### config.mk
export PLATFORM = ihp-sg13g2
export DESIGN_NAME = a_igual_b_ctrl
export DESIGN_NICKNAME = d
export VERILOG_FILES = /design/src/rtl/a_igual_b_pkg.sv /design/src/rtl/a_igual_b_ctrl.sv
export SDC_FILE = /design/constraint.sdc
export NUM_CORES = 1
export LEC_CHECK = 0
export BUFFER_PORTS_ARGS = -buffer_cell sg13g2_buf_4
export CAP_MARGIN = 25
export CORE_MARGIN = 35
export CORE_UTILIZATION = 56
export DETAILED_ROUTE_END_ITERATION = 6
export PLACE_DENSITY = 0.88
export RECOVER_POWER = 100
export SYNTH_ARGS = -nofsm -noshare
export SYNTH_HDL_FRONTEND = slang
export SYNTH_SLANG_ARGS = --single-unit
export TNS_END_PERCENT = 10
### constraint.sdc
create_clock -name clk -period 3.1 [get_ports clk]
set_input_delay 0.775 -clock clk [delete_from_list [all_inputs] [get_ports clk]]
set_output_delay 0.775 -clock clk [all_outputs]
set_load 0.05 [all_outputs]
### src/rtl/a_igual_b_pkg.sv
// Shared definitions for the a_igual_b comparator and its upstream sequencer.
package a_igual_b_pkg;

    localparam int unsigned A_IGUAL_B_INPUTSIZE = 4;

    typedef enum logic [1:0] {
        IDLE = 2'd0,
        EVAL = 2'd1,
        RESP = 2'd2
    } state_t;

endpackage

### src/rtl/a_igual_b_ctrl.sv
// Sequencer for the a_igual_b equality comparator: registers a compare request,
// holds the comparator enable until done (or timeout), and returns a branch decision.
module a_igual_b_ctrl
    import a_igual_b_pkg::*;
#(
    parameter int unsigned INPUTSIZE = A_IGUAL_B_INPUTSIZE,
    parameter int unsigned ADDRSIZE  = 8,
    parameter int unsigned TIMEOUT   = 15,
    parameter int unsigned CNTSIZE   = 8
) (
    input  logic                 clk,
    input  logic                 rst_n,
    input  logic                 req_valid,
    output logic                 req_ready,
    input  logic [INPUTSIZE-1:0] req_a,
    input  logic [INPUTSIZE-1:0] req_b,
    input  logic                 req_bne,
    input  logic [ADDRSIZE-1:0]  req_target,
    output logic                 cmp_enable,
    output logic [INPUTSIZE-1:0] cmp_a,
    output logic [INPUTSIZE-1:0] cmp_b,
    input  logic                 cmp_ab_out,
    input  logic                 cmp_done,
    output logic                 rsp_valid,
    input  logic                 rsp_ready,
    output logic                 rsp_eq,
    output logic                 rsp_take,
    output logic [ADDRSIZE-1:0]  rsp_target,
    output logic                 rsp_err,
    output logic [CNTSIZE-1:0]   cnt_total,
    output logic [CNTSIZE-1:0]   cnt_equal
);

    localparam int unsigned TW = $clog2(TIMEOUT + 1);
    localparam logic [TW-1:0] TLAST = TW'(TIMEOUT - 1);
    localparam logic [CNTSIZE-1:0] CMAX = '1;

    state_t              r_state;
    state_t              w_state_nxt;
    logic [TW-1:0]       r_timer;
    logic [TW-1:0]       w_timer_nxt;
    logic                r_bne;
    logic [ADDRSIZE-1:0] r_target;
    logic                w_accept;
    logic                w_finish;
    logic                w_rsp_hs;
    logic                w_take;

    always_comb begin
        w_state_nxt = r_state;
        w_timer_nxt = '0;
        w_accept    = 1'b0;
        w_finish    = 1'b0;
        w_rsp_hs    = 1'b0;
        unique case (r_state)
            IDLE: begin
                if (req_valid) begin
                    w_accept    = 1'b1;
                    w_state_nxt = EVAL;
                end
            end
            EVAL: begin
                // done has priority over a timeout landing on the same cycle
                if (cmp_done || (r_timer == TLAST)) begin
                    w_finish    = 1'b1;
                    w_state_nxt = RESP;
                end else begin
                    w_timer_nxt = r_timer + 1'b1;
                end
            end
            RESP: begin
                if (rsp_ready) begin
                    w_rsp_hs    = 1'b1;
                    w_state_nxt = IDLE;
                end
            end
            default: w_state_nxt = IDLE;
        endcase
    end

    assign w_take = cmp_ab_out ^ r_bne;

    always_ff @(posedge clk or negedge rst_n) begin
        if (!rst_n) begin
            r_state    <= IDLE;
            r_timer    <= '0;
            r_bne      <= 1'b0;
            r_target   <= '0;
            req_ready  <= 1'b1;
            cmp_enable <= 1'b0;
            cmp_a      <= '0;
            cmp_b      <= '0;
            rsp_valid  <= 1'b0;
            rsp_eq     <= 1'b0;
            rsp_take   <= 1'b0;
            rsp_target <= '0;
            rsp_err    <= 1'b0;
            cnt_total  <= '0;
            cnt_equal  <= '0;
        end else begin
            r_state    <= w_state_nxt;
            r_timer    <= w_timer_nxt;
            req_ready  <= (w_state_nxt == IDLE);
            cmp_enable <= (w_state_nxt == EVAL);
            rsp_valid  <= (w_state_nxt == RESP);
            if (w_accept) begin
                cmp_a    <= req_a;
                cmp_b    <= req_b;
                r_bne    <= req_bne;
                r_target <= req_target;
            end
            if (w_finish) begin
                if (cmp_done) begin
                    rsp_eq     <= cmp_ab_out;
                    rsp_take   <= w_take;
                    rsp_target <= w_take ? r_target : '0;
                    rsp_err    <= 1'b0;
                end else begin
                    rsp_eq     <= 1'b0;
                    rsp_take   <= 1'b0;
                    rsp_target <= '0;
                    rsp_err    <= 1'b1;
                end
            end
            if (w_rsp_hs) begin
                if (cnt_total != CMAX) cnt_total <= cnt_total + 1'b1;
                if (rsp_eq && (cnt_equal != CMAX)) cnt_equal <= cnt_equal + 1'b1;
            end
        end
    end

endmodule

==> results of run 1 <==
==> power by group through the flow <==
stage,registers (mW),clock network [mW],logic (mW)
after floorplan,1.52,0,0.227
after global placement,1.31,0,0.723
after detailed placement,1.31,0,0.740
after CTS,1.30,0.259,0.739
after global routing,1.31,0.279,0.670
final,1.29,0.251,0.622
==> area by class of cell <==
class	count	area [um^2]
Clock buffer	9	131
Clock inverter	5	27.2
Fill cell	296	1930
Inverter	8	43.5
Multi-Input combinational cell	116	1390
Sequential cell	51	2500
Timing Repair Buffer	71	653
==> through the flow <==
| stage | power, mW | utilization (%) |
|---|---|---|
| finish | 2.16 | 71.1 |
| global route | 2.26 | 71.1 |
| CTS | 2.30 | 75.7 |
| detailed placement | 2.05 | 73.3 |
| global placement | 2.03 | 73.3 |
| floorplan | 1.75 | - |
==> cells in the mapped netlist <==
cell type  instances  area, um^2
dfrbpq_1          51        2500
mux2_1            23         417
a21o_1            13         165
a21oi_1           11        99.8
and2_1            11        99.8
nand2_1           11        79.8
inv_1              8        43.5
nand2b_1           8        72.6
nor2_1             7        50.8
and3_1             6        76.2
and4_1             6        87.1
o21ai_1            5        45.4
xor2_1             4        58.1
buf_2              3        27.2
nand3b_1           2        25.4
nand4_1            2        21.8
xnor2_1            2        29.0
buf_1              1        7.26
mux2_2             1        20.0
nor2b_1            1        9.07
nor2b_2            1        12.7
nor3_1             1        9.07
nor3_2             1        16.3
==> critical path: cells and delay by family <==
| family | cells | cell delay (ps) |
|---|---|---|
| buffers and inverters | 4 | 840 |
==> how the worst max path moves through the flow <==
stage	endpoint	cells after the start	slack (ps)
2_1_floorplan	cnt_equal[6]	4	1580
3_3_place_gp	cnt_equal[6]	4	1410
3_5_place_dp	cnt_equal[6]	4	1370
4_1_cts	cnt_equal[4]	4	1620
5_1_grt	cnt_equal[7]	4	1470
6_report	cnt_equal[5]	4	1540
==> layer usage <==
layer   routed length (um)  share of wire (%)  vias up
Metal5                   0                  0        -
Metal2                3760                 49      644
Metal4                  15               0.19        0
Metal3                3960                 51        8
Metal1                   -                  -      819
==> sequential cells by signal (all words and copies together) (netlist names) <==
| signal | cells |
|---|---|
| rsp_eq | 1 |
| req_ready | 1 |
| cnt_total | 8 |
| cmp_a | 4 |
| cmp_b | 4 |
| rsp_target | 8 |
| rsp_take | 1 |
| r_state | 1 |
| r_target | 8 |
| rsp_err | 1 |
| r_bne | 1 |
| cnt_equal | 8 |
| cmp_enable | 1 |
| r_timer | 4 |
==> cells by family (layout without fill, tap and decap cells) <==
logic type | after synthesis | in the layout | synth area share (%)
AND/OR/NAND/NOR | 57 | 57 | 14.1
flip-flops | 51 | 51 | 62.9
AO/OA/AOI/OAI | 29 | 29 | 7.81
multiplexers | 24 | 24 | 11.0
buffers and inverters | 12 | 93 | 1.96
XOR/XNOR | 6 | 6 | 2.19
==> impl_metrics.py, run 1 <==
metrics = {
    "route": {
        "drt_iter0_drc": 95,
        "via_count": 1471,
        "routed_wl_mm": 7.74,
        "drc": 0,
        "routedWlPerCell_um": 29.8,
        "viasPerCell": 5.66,
        "dr.pass1.iters": 4,
        "ant_nets": 0,
    },
    "sta": {
        "fmax_mhz": 640,
        "setup_ws_ps": 1540,
        "slew_viol_final": 0,
        "setup_tns_ps": 0,
        "rsz0062_at_grt": "false",
        "fanout_violations": 0,
        "period_share_pct": 50.4,
        "slew_headroom_pct": 89.8,
        "finalClockSkew_ps": 4.36,
        "whs_ps": 292,
        "period_minus_slack_ps": 1560,
        "tightest_slew_ps": 256,
        "finalSetupViolations": 0,
        "hold_violations": 0,
    },
    "critical_path": {
        "cp_common_cell": "buf_1",
        "worstPathRequired_ps": 3160,
        "timing.reg2reg.setup_slack_ps": 1940,
        "path_cells": "buf_1 -> buf_1 -> buf_1 -> buf_1",
        "worst_r2r_path_depth": 4,
        "slowest_stage": "buf_1",
        "end_kind": "async pin",
        "crit_fanout": 8,
        "max_stage_delay_ps": 250,
        "crit_type": "primary input to async pin",
        "worstReg2RegEnd": "cnt_equal[6]",
        "crit_path_start_kind": "primary input",
        "cp.arrival_ps": 1620,
        "worstReg2RegStart": "cmp_enable",
        "critPathLaunch": "rst_n",
    },
    "synthesis": {
        "syn_inst": 179,
        "syn_area_mm2": 0.00397,
        "syn_nets": 202,
        "synth-seq-cells": 51,
        "syn-mean-instance-area_um2": 22.2,
        "yosys_warnings": 1,
        "synthDistinctLibCells": 23,
        "ys_seq_area_share_pct": 62.9,
    },
    "global_route": {
        "grtUsageTotal_pct": 4.46,
        "antenna_found_initial": 0,
        "grt_overflow": 0,
        "grt_use_metal2_pct": 9.82,
        "grt.metal4_usage_pct": 0,
        "grt_pass1_wl_mm": 11.5,
        "grt_use_metal3_pct": 8.17,
        "top_usage_layer": "Metal2",
        "first_global_vias": 1594,
        "grt_max_degree": 9,
    },
    "run_status": {
        "status": "completed",
    },
    "final_layout": {
        "antenna-diode-count": 0,
        "drive_above_1_share_pct": 11.2,
        "syn_to_final_growth_pct": 19.4,
        "stdcell_area_mm2": 0.00474,
        "nets": 280,
        "stdcell_count": 260,
        "final_common_cell": "buf_1",
        "mostFrequentLayoutCells": "buf_1 (52), dfrbpq_1 (51), buf_4 (27)",
    },
    "power_and_ir_drop": {
        "clockPowerShare_pct": 11.6,
        "p_int_mw": 1.52,
        "combPwrFrac_pct": 28.8,
        "p_switching_mw": 0.645,
        "swShare_pct": 29.8,
        "power_density_mw_per_mm2": 456,
        "ir_worst_vdd_mv": 5.02,
        "leakagePower_nw": 150,
        "seq_power_share_pct": 59.6,
    },
    "clocking": {
        "htree_levels": 3,
        "clk_latency_ps": 230,
        "cts_tree": "done",
        "clockBufferDepth": 2,
        "clockRootBuffer": "buf_4",
        "path_clk_slew_ps": 50,
        "cts_setup_buffers": 0,
        "clock-sinks": 51,
        "cts.repair.resized": 0,
        "cts.hold.buffers_added": 0,
        "cts_buffers": 9,
    },
    "floorplanning": {
        "tap_cells": 0,
        "dieArea_mm2": 0.0238,
        "coreArea_mm2": 0.00667,
        "die_h_um": 154,
        "io_pins": 61,
        "initial_core_util_pct": 59.6,
        "die_x_um": 154,
        "rows": 21,
    },
    "place": {
        "postPlaceCellArea_mm2": 0.00489,
        "dpl.cell_count": 246,
        "hpwlAfterDp_mm": 6.38,
        "post-place-ws_ps": 1370,
        "gp_congestion": 0.545,
        "io_buffers": 60,
    },
    "hold_path": {
        "hp-class": "flop to flop",
        "hp-start": "rsp_err",
        "worstHoldPathCells": 2,
        "hold_end": "rsp_err",
    },
    "flow_run": {
        "cap_violations": 0,
    },
}
Power figures use the tool's default switching activity.
==> run 2: changes to the inputs <==
- CORE_UTILIZATION: 56 -> 52
- PLACE_DENSITY: 0.88 -> 0.82
- clock period: 3.1 -> 1.45 ns (I/O delays scaled with it)
==> impl_metrics.py, run 2 (synthesized netlist as in run 1, its figures left out) <==
metrics = {
    "run_status": {
        "status": "completed",
    },
    "clocking": {
        "htree_levels": 3,
        "cts_tree": "done",
        "clk_latency_ps": 230,
        "clockBufferDepth": 2,
        "cts_buffers": 9,
        "clock-sinks": 51,
        "cts_setup_buffers": 0,
        "cts.repair.resized": 0,
        "clockRootBuffer": "buf_4",
        "cts.hold.buffers_added": 0,
        "path_clk_slew_ps": 50,
    },
    "floorplanning": {
        "io_pins": 61,
        "tap_cells": 0,
        "initial_core_util_pct": 55.0,
        "dieArea_mm2": 0.0248,
        "rows": 22,
        "die_h_um": 157,
        "coreArea_mm2": 0.00722,
        "die_x_um": 157,
    },
    "critical_path": {
        "cp.arrival_ps": 1290,
        "worstReg2RegStart": "cmp_enable",
        "worstPathRequired_ps": 1570,
        "critPathLaunch": "cmp_enable",
        "end_kind": "flop",
        "crit_family": "simple AND/OR/NAND/NOR gates",
        "crit_type": "flop to flop",
        "crit_fanout": 8,
        "worstReg2RegEnd": "rsp_target[0]",
        "timing.reg2reg.setup_slack_ps": 280,
        "worst_r2r_path_depth": 4,
        "crit_path_start_kind": "flop",
        "max_stage_delay_ps": 280,
        "path_buf_inv": 1,
        "path_cells": "nor2b_1 -> nand2b_1 -> buf_1 -> a21o_1",
        "slowest_stage": "nor2b_1",
    },
    "power_and_ir_drop": {
        "leakagePower_nw": 177,
        "ir_worst_vdd_mv": 7.42,
        "power_density_mw_per_mm2": 967,
        "total_power_mw": 4.61,
    },
    "final_layout": {
        "final_common_cell": "buf_1",
        "syn_to_final_growth_pct": 20.2,
        "antenna-diode-count": 0,
        "drive_above_1_share_pct": 11.8,
        "nets": 283,
        "mostFrequentLayoutCells": "buf_1 (53), dfrbpq_1 (51), buf_4 (30)",
    },
    "place": {
        "io_buffers": 60,
        "gp_congestion": 0.538,
        "post-place-ws_ps": 269,
        "hpwlAfterDp_mm": 6.39,
    },
    "sta": {
        "rsz0062_at_grt": "false",
        "finalSetupViolations": 0,
        "hold_violations": 0,
        "finalClockSkew_ps": 5.38,
        "period_share_pct": 80.6,
        "period_minus_slack_ps": 1170,
        "fmax_mhz": 856,
        "setup_ws_ps": 281,
        "slew_headroom_pct": 89.3,
        "setup_tns_ps": 0,
        "tightest_slew_ps": 267,
        "slew_viol_final": 0,
        "whs_ps": 288,
        "fanout_violations": 0,
    },
    "route": {
        "wl_metal3_mm": 3.97,
        "viasPerCell": 5.71,
        "routed_wl_mm": 7.66,
        "drc": 0,
        "routedWlPerCell_um": 29.1,
        "dr.pass1.iters": 4,
        "drt-metal2-wl_mm": 3.66,
        "routed.top_layer": "Metal4",
        "drt_iter0_drc": 73,
        "via_count": 1502,
        "wl_metal4_um": 39,
        "ant_nets": 0,
    },
    "global_route": {
        "antenna_found_initial": 0,
        "grt_overflow": 0,
        "grt_max_degree": 9,
        "grt_pass1_wl_mm": 11.4,
        "first_global_vias": 1618,
        "grtUsageTotal_pct": 4.28,
    },
    "flow_run": {
        "cap_violations": 0,
    },
    "hold_path": {
        "worstHoldPathCells": 2,
        "hold_end": "rsp_err",
        "hp-start": "rsp_err",
        "hp-class": "flop to flop",
    },
}
run 2: power by group:
part / switching (mW) / internal, mW
Clock: 0.292 / 0.239
Combinational: 0.875 / 0.459
Sequential: 0.201 / 2.55
run 2: worst max path at each step:
| stage | depth (start not counted) | to |
|---|---|---|
| after detailed placement | 5 | cnt_equal[6] |
| after global placement | 5 | cnt_equal[6] |
| final | 4 | rsp_target[0] |
| after global routing | 5 | rsp_target[5] |
| after CTS | 5 | rsp_target[5] |
| after floorplan | 4 | cnt_equal[6] |
run 2: cell type report:
| type | count | area, um^2 |
|---|---|---|
| Fill cell | 363 | 2450 |
| Inverter | 8 | 43.5 |
| Clock inverter | 5 | 27.2 |
| Multi-Input combinational cell | 116 | 1380 |
| Sequential cell | 51 | 2500 |
| Clock buffer | 9 | 131 |
| Timing Repair Buffer | 74 | 689 |
run 2: metal layers:
layer   up-vias  global-route usage, %
Metal1      826                      -
Metal2      664                   9.23
Metal3       12                   7.98
Metal4        0                      0
Metal5        -                      0
run 2: tightest hold or removal path: stages, from the launching register on:
cell and delay, ps:
dfrbpq_1 180, a21oi_1 40, a21oi_1 30
run 2: stage by stage:
step	cells	utilization, %	cell area (um^2)
global route	263	66.1	4770
finish	263	66.1	4770
global placement	249	68.2	4930
detailed placement	249	68.2	4930
floorplan	179	-	3970
CTS	263	70.4	5080
==> run 3: changes to the inputs <==
- CORE_UTILIZATION: 52 -> 47
- PLACE_DENSITY: 0.82 -> 0.79
- clock period: 1.45 -> 1 ns (I/O delays scaled with it)
==> impl_metrics.py, run 3 (synthesized netlist as in run 1, its figures left out) <==
metrics = {
    "run_status": {
        "status": "completed",
    },
    "flow_run": {
        "cap_violations": 0,
    },
    "place": {
        "dpl.cell_count": 257,
        "post-place-ws_ps": -5.68,
        "gp_congestion": 0.531,
        "hpwlAfterDp_mm": 6.45,
        "io_buffers": 60,
        "postPlaceCellArea_mm2": 0.00505,
    },
    "route": {
        "drt_iter0_drc": 56,
        "routedWlPerCell_um": 28.7,
        "viasPerCell": 5.51,
        "via_count": 1505,
        "routed_wl_mm": 7.82,
        "ant_nets": 0,
        "dr.pass1.iters": 4,
        "drc": 0,
    },
    "hold_path": {
        "hp-class": "primary input to flop",
    },
    "floorplanning": {
        "initial_core_util_pct": 49.8,
        "io_pins": 61,
        "die_h_um": 162,
        "rows": 23,
        "tap_cells": 0,
        "dieArea_mm2": 0.0262,
        "die_x_um": 162,
        "coreArea_mm2": 0.00797,
    },
    "global_route": {
        "grt_max_degree": 9,
        "grt_pass1_wl_mm": 11.5,
        "grt_overflow": 0,
        "grtUsageTotal_pct": 4.09,
        "antenna_found_initial": 0,
        "first_global_vias": 1641,
    },
    "critical_path": {
        "cp.arrival_ps": 1070,
        "crit_fanout": 5,
        "end_kind": "flop",
        "worstPathRequired_ps": 1120,
        "crit_path_start_kind": "flop",
        "crit_type": "flop to flop",
    },
    "clocking": {
        "cts_setup_buffers": 0,
        "cts_buffers": 9,
        "cts_tree": "done",
        "clockBufferDepth": 2,
        "clk_latency_ps": 230,
        "clockRootBuffer": "buf_4",
        "clock-sinks": 51,
        "path_clk_slew_ps": 50,
        "htree_levels": 3,
    },
    "sta": {
        "finalClockSkew_ps": 4.52,
        "fanout_violations": 0,
        "period_share_pct": 95.3,
        "finalSetupViolations": 0,
        "period_minus_slack_ps": 953,
        "slew_viol_final": 0,
        "fmax_mhz": 1050,
        "slew_headroom_pct": 90.2,
        "tightest_slew_ps": 246,
        "setup_ws_ps": 47.3,
        "hold_violations": 0,
        "rsz0062_at_grt": "false",
    },
    "power_and_ir_drop": {
        "leakagePower_nw": 220,
        "total_power_mw": 6.86,
        "ir_worst_vdd_mv": 9.85,
        "power_density_mw_per_mm2": 1390,
    },
    "final_layout": {
        "mostFrequentLayoutCells": "buf_1 (43), dfrbpq_1 (41), buf_4 (31)",
        "syn_to_final_growth_pct": 24.2,
        "stdcell_count": 273,
        "nets": 291,
        "stdcell_area_mm2": 0.00493,
        "antenna-diode-count": 0,
        "final_common_cell": "buf_1",
        "drive_above_1_share_pct": 23.1,
    },
}
-- run 3: cell count changes in the layout (fill, tap and decap cells not counted) --
cell | before | now
buf_8 | 0 | 1
nor2b_1 | 2 | 1
nor2b_2 | 0 | 1
buf_2 | 0 | 18
buf_1 | 53 | 43
nor3_2 | 0 | 1
buf_4 | 30 | 31
nor3_1 | 2 | 1
dfrbpq_2 | 0 | 10
dfrbpq_1 | 51 | 41
-- run 3: path summary, 6_finish.rpt --
path	from	to	slack, ps	cells after the start
setup / recovery	cnt_total[3]	cnt_total[5]	50	5
hold / removal	rsp_ready	req_ready	190	2
setup reg to reg	cnt_total[3]	cnt_total[5]	50	5
hold reg to reg	rsp_err	rsp_err	290	2
max in group asynchronous	rst_n	cnt_total[6]	160	3
min in group asynchronous	rst_n	rsp_target[6]	320	1
-- run 3: repair_timing --
item	CTS	global route
hold buffers	0	0
resized for setup	0	1
endpoints found under the setup margin	0	7
-- run 3: area by class of cell --
class                      count  area (um^2)
fill                         397         3040
inverter                       8         43.5
multi-input combinational    116         1400
clock inverter                 5         27.2
clock buffer                  11          145
sequential                    51         2520
timing repair buffer          82          804
-- run 3: through the flow --
step	util [%]	hold WS, ps	TNS [ps]
finish	61.9	188	0
global route	61.9	172	0
CTS	65.6	182	0
detailed placement	63.4	277	-9.86
global placement	63.4	277	0
floorplan	-	286	-41.1
-- run 3: where the power goes --
| group | switching [mW] | total (mW) | internal, mW |
|---|---|---|---|
| clock network | 0.438 | 0.807 | 0.369 |
| registers | 0.298 | 4.02 | 3.72 |
| logic | 1.28 | 2.03 | 0.752 |
-- run 3: critical path, cell delays in order, from the launching register on --
cell,delay (ps)
dfrbpq_2,220
and4_1,180
and3_1,140
buf_1,110
and4_1,160
nor2_1,40
-- run 3: metal layers --
layer	vias to the layer above	global-route usage (%)	routed length, um
Metal3	2	7.69	3990
Metal1	842	-	-
Metal2	661	8.76	3820
Metal5	-	0	0
Metal4	0	0	11
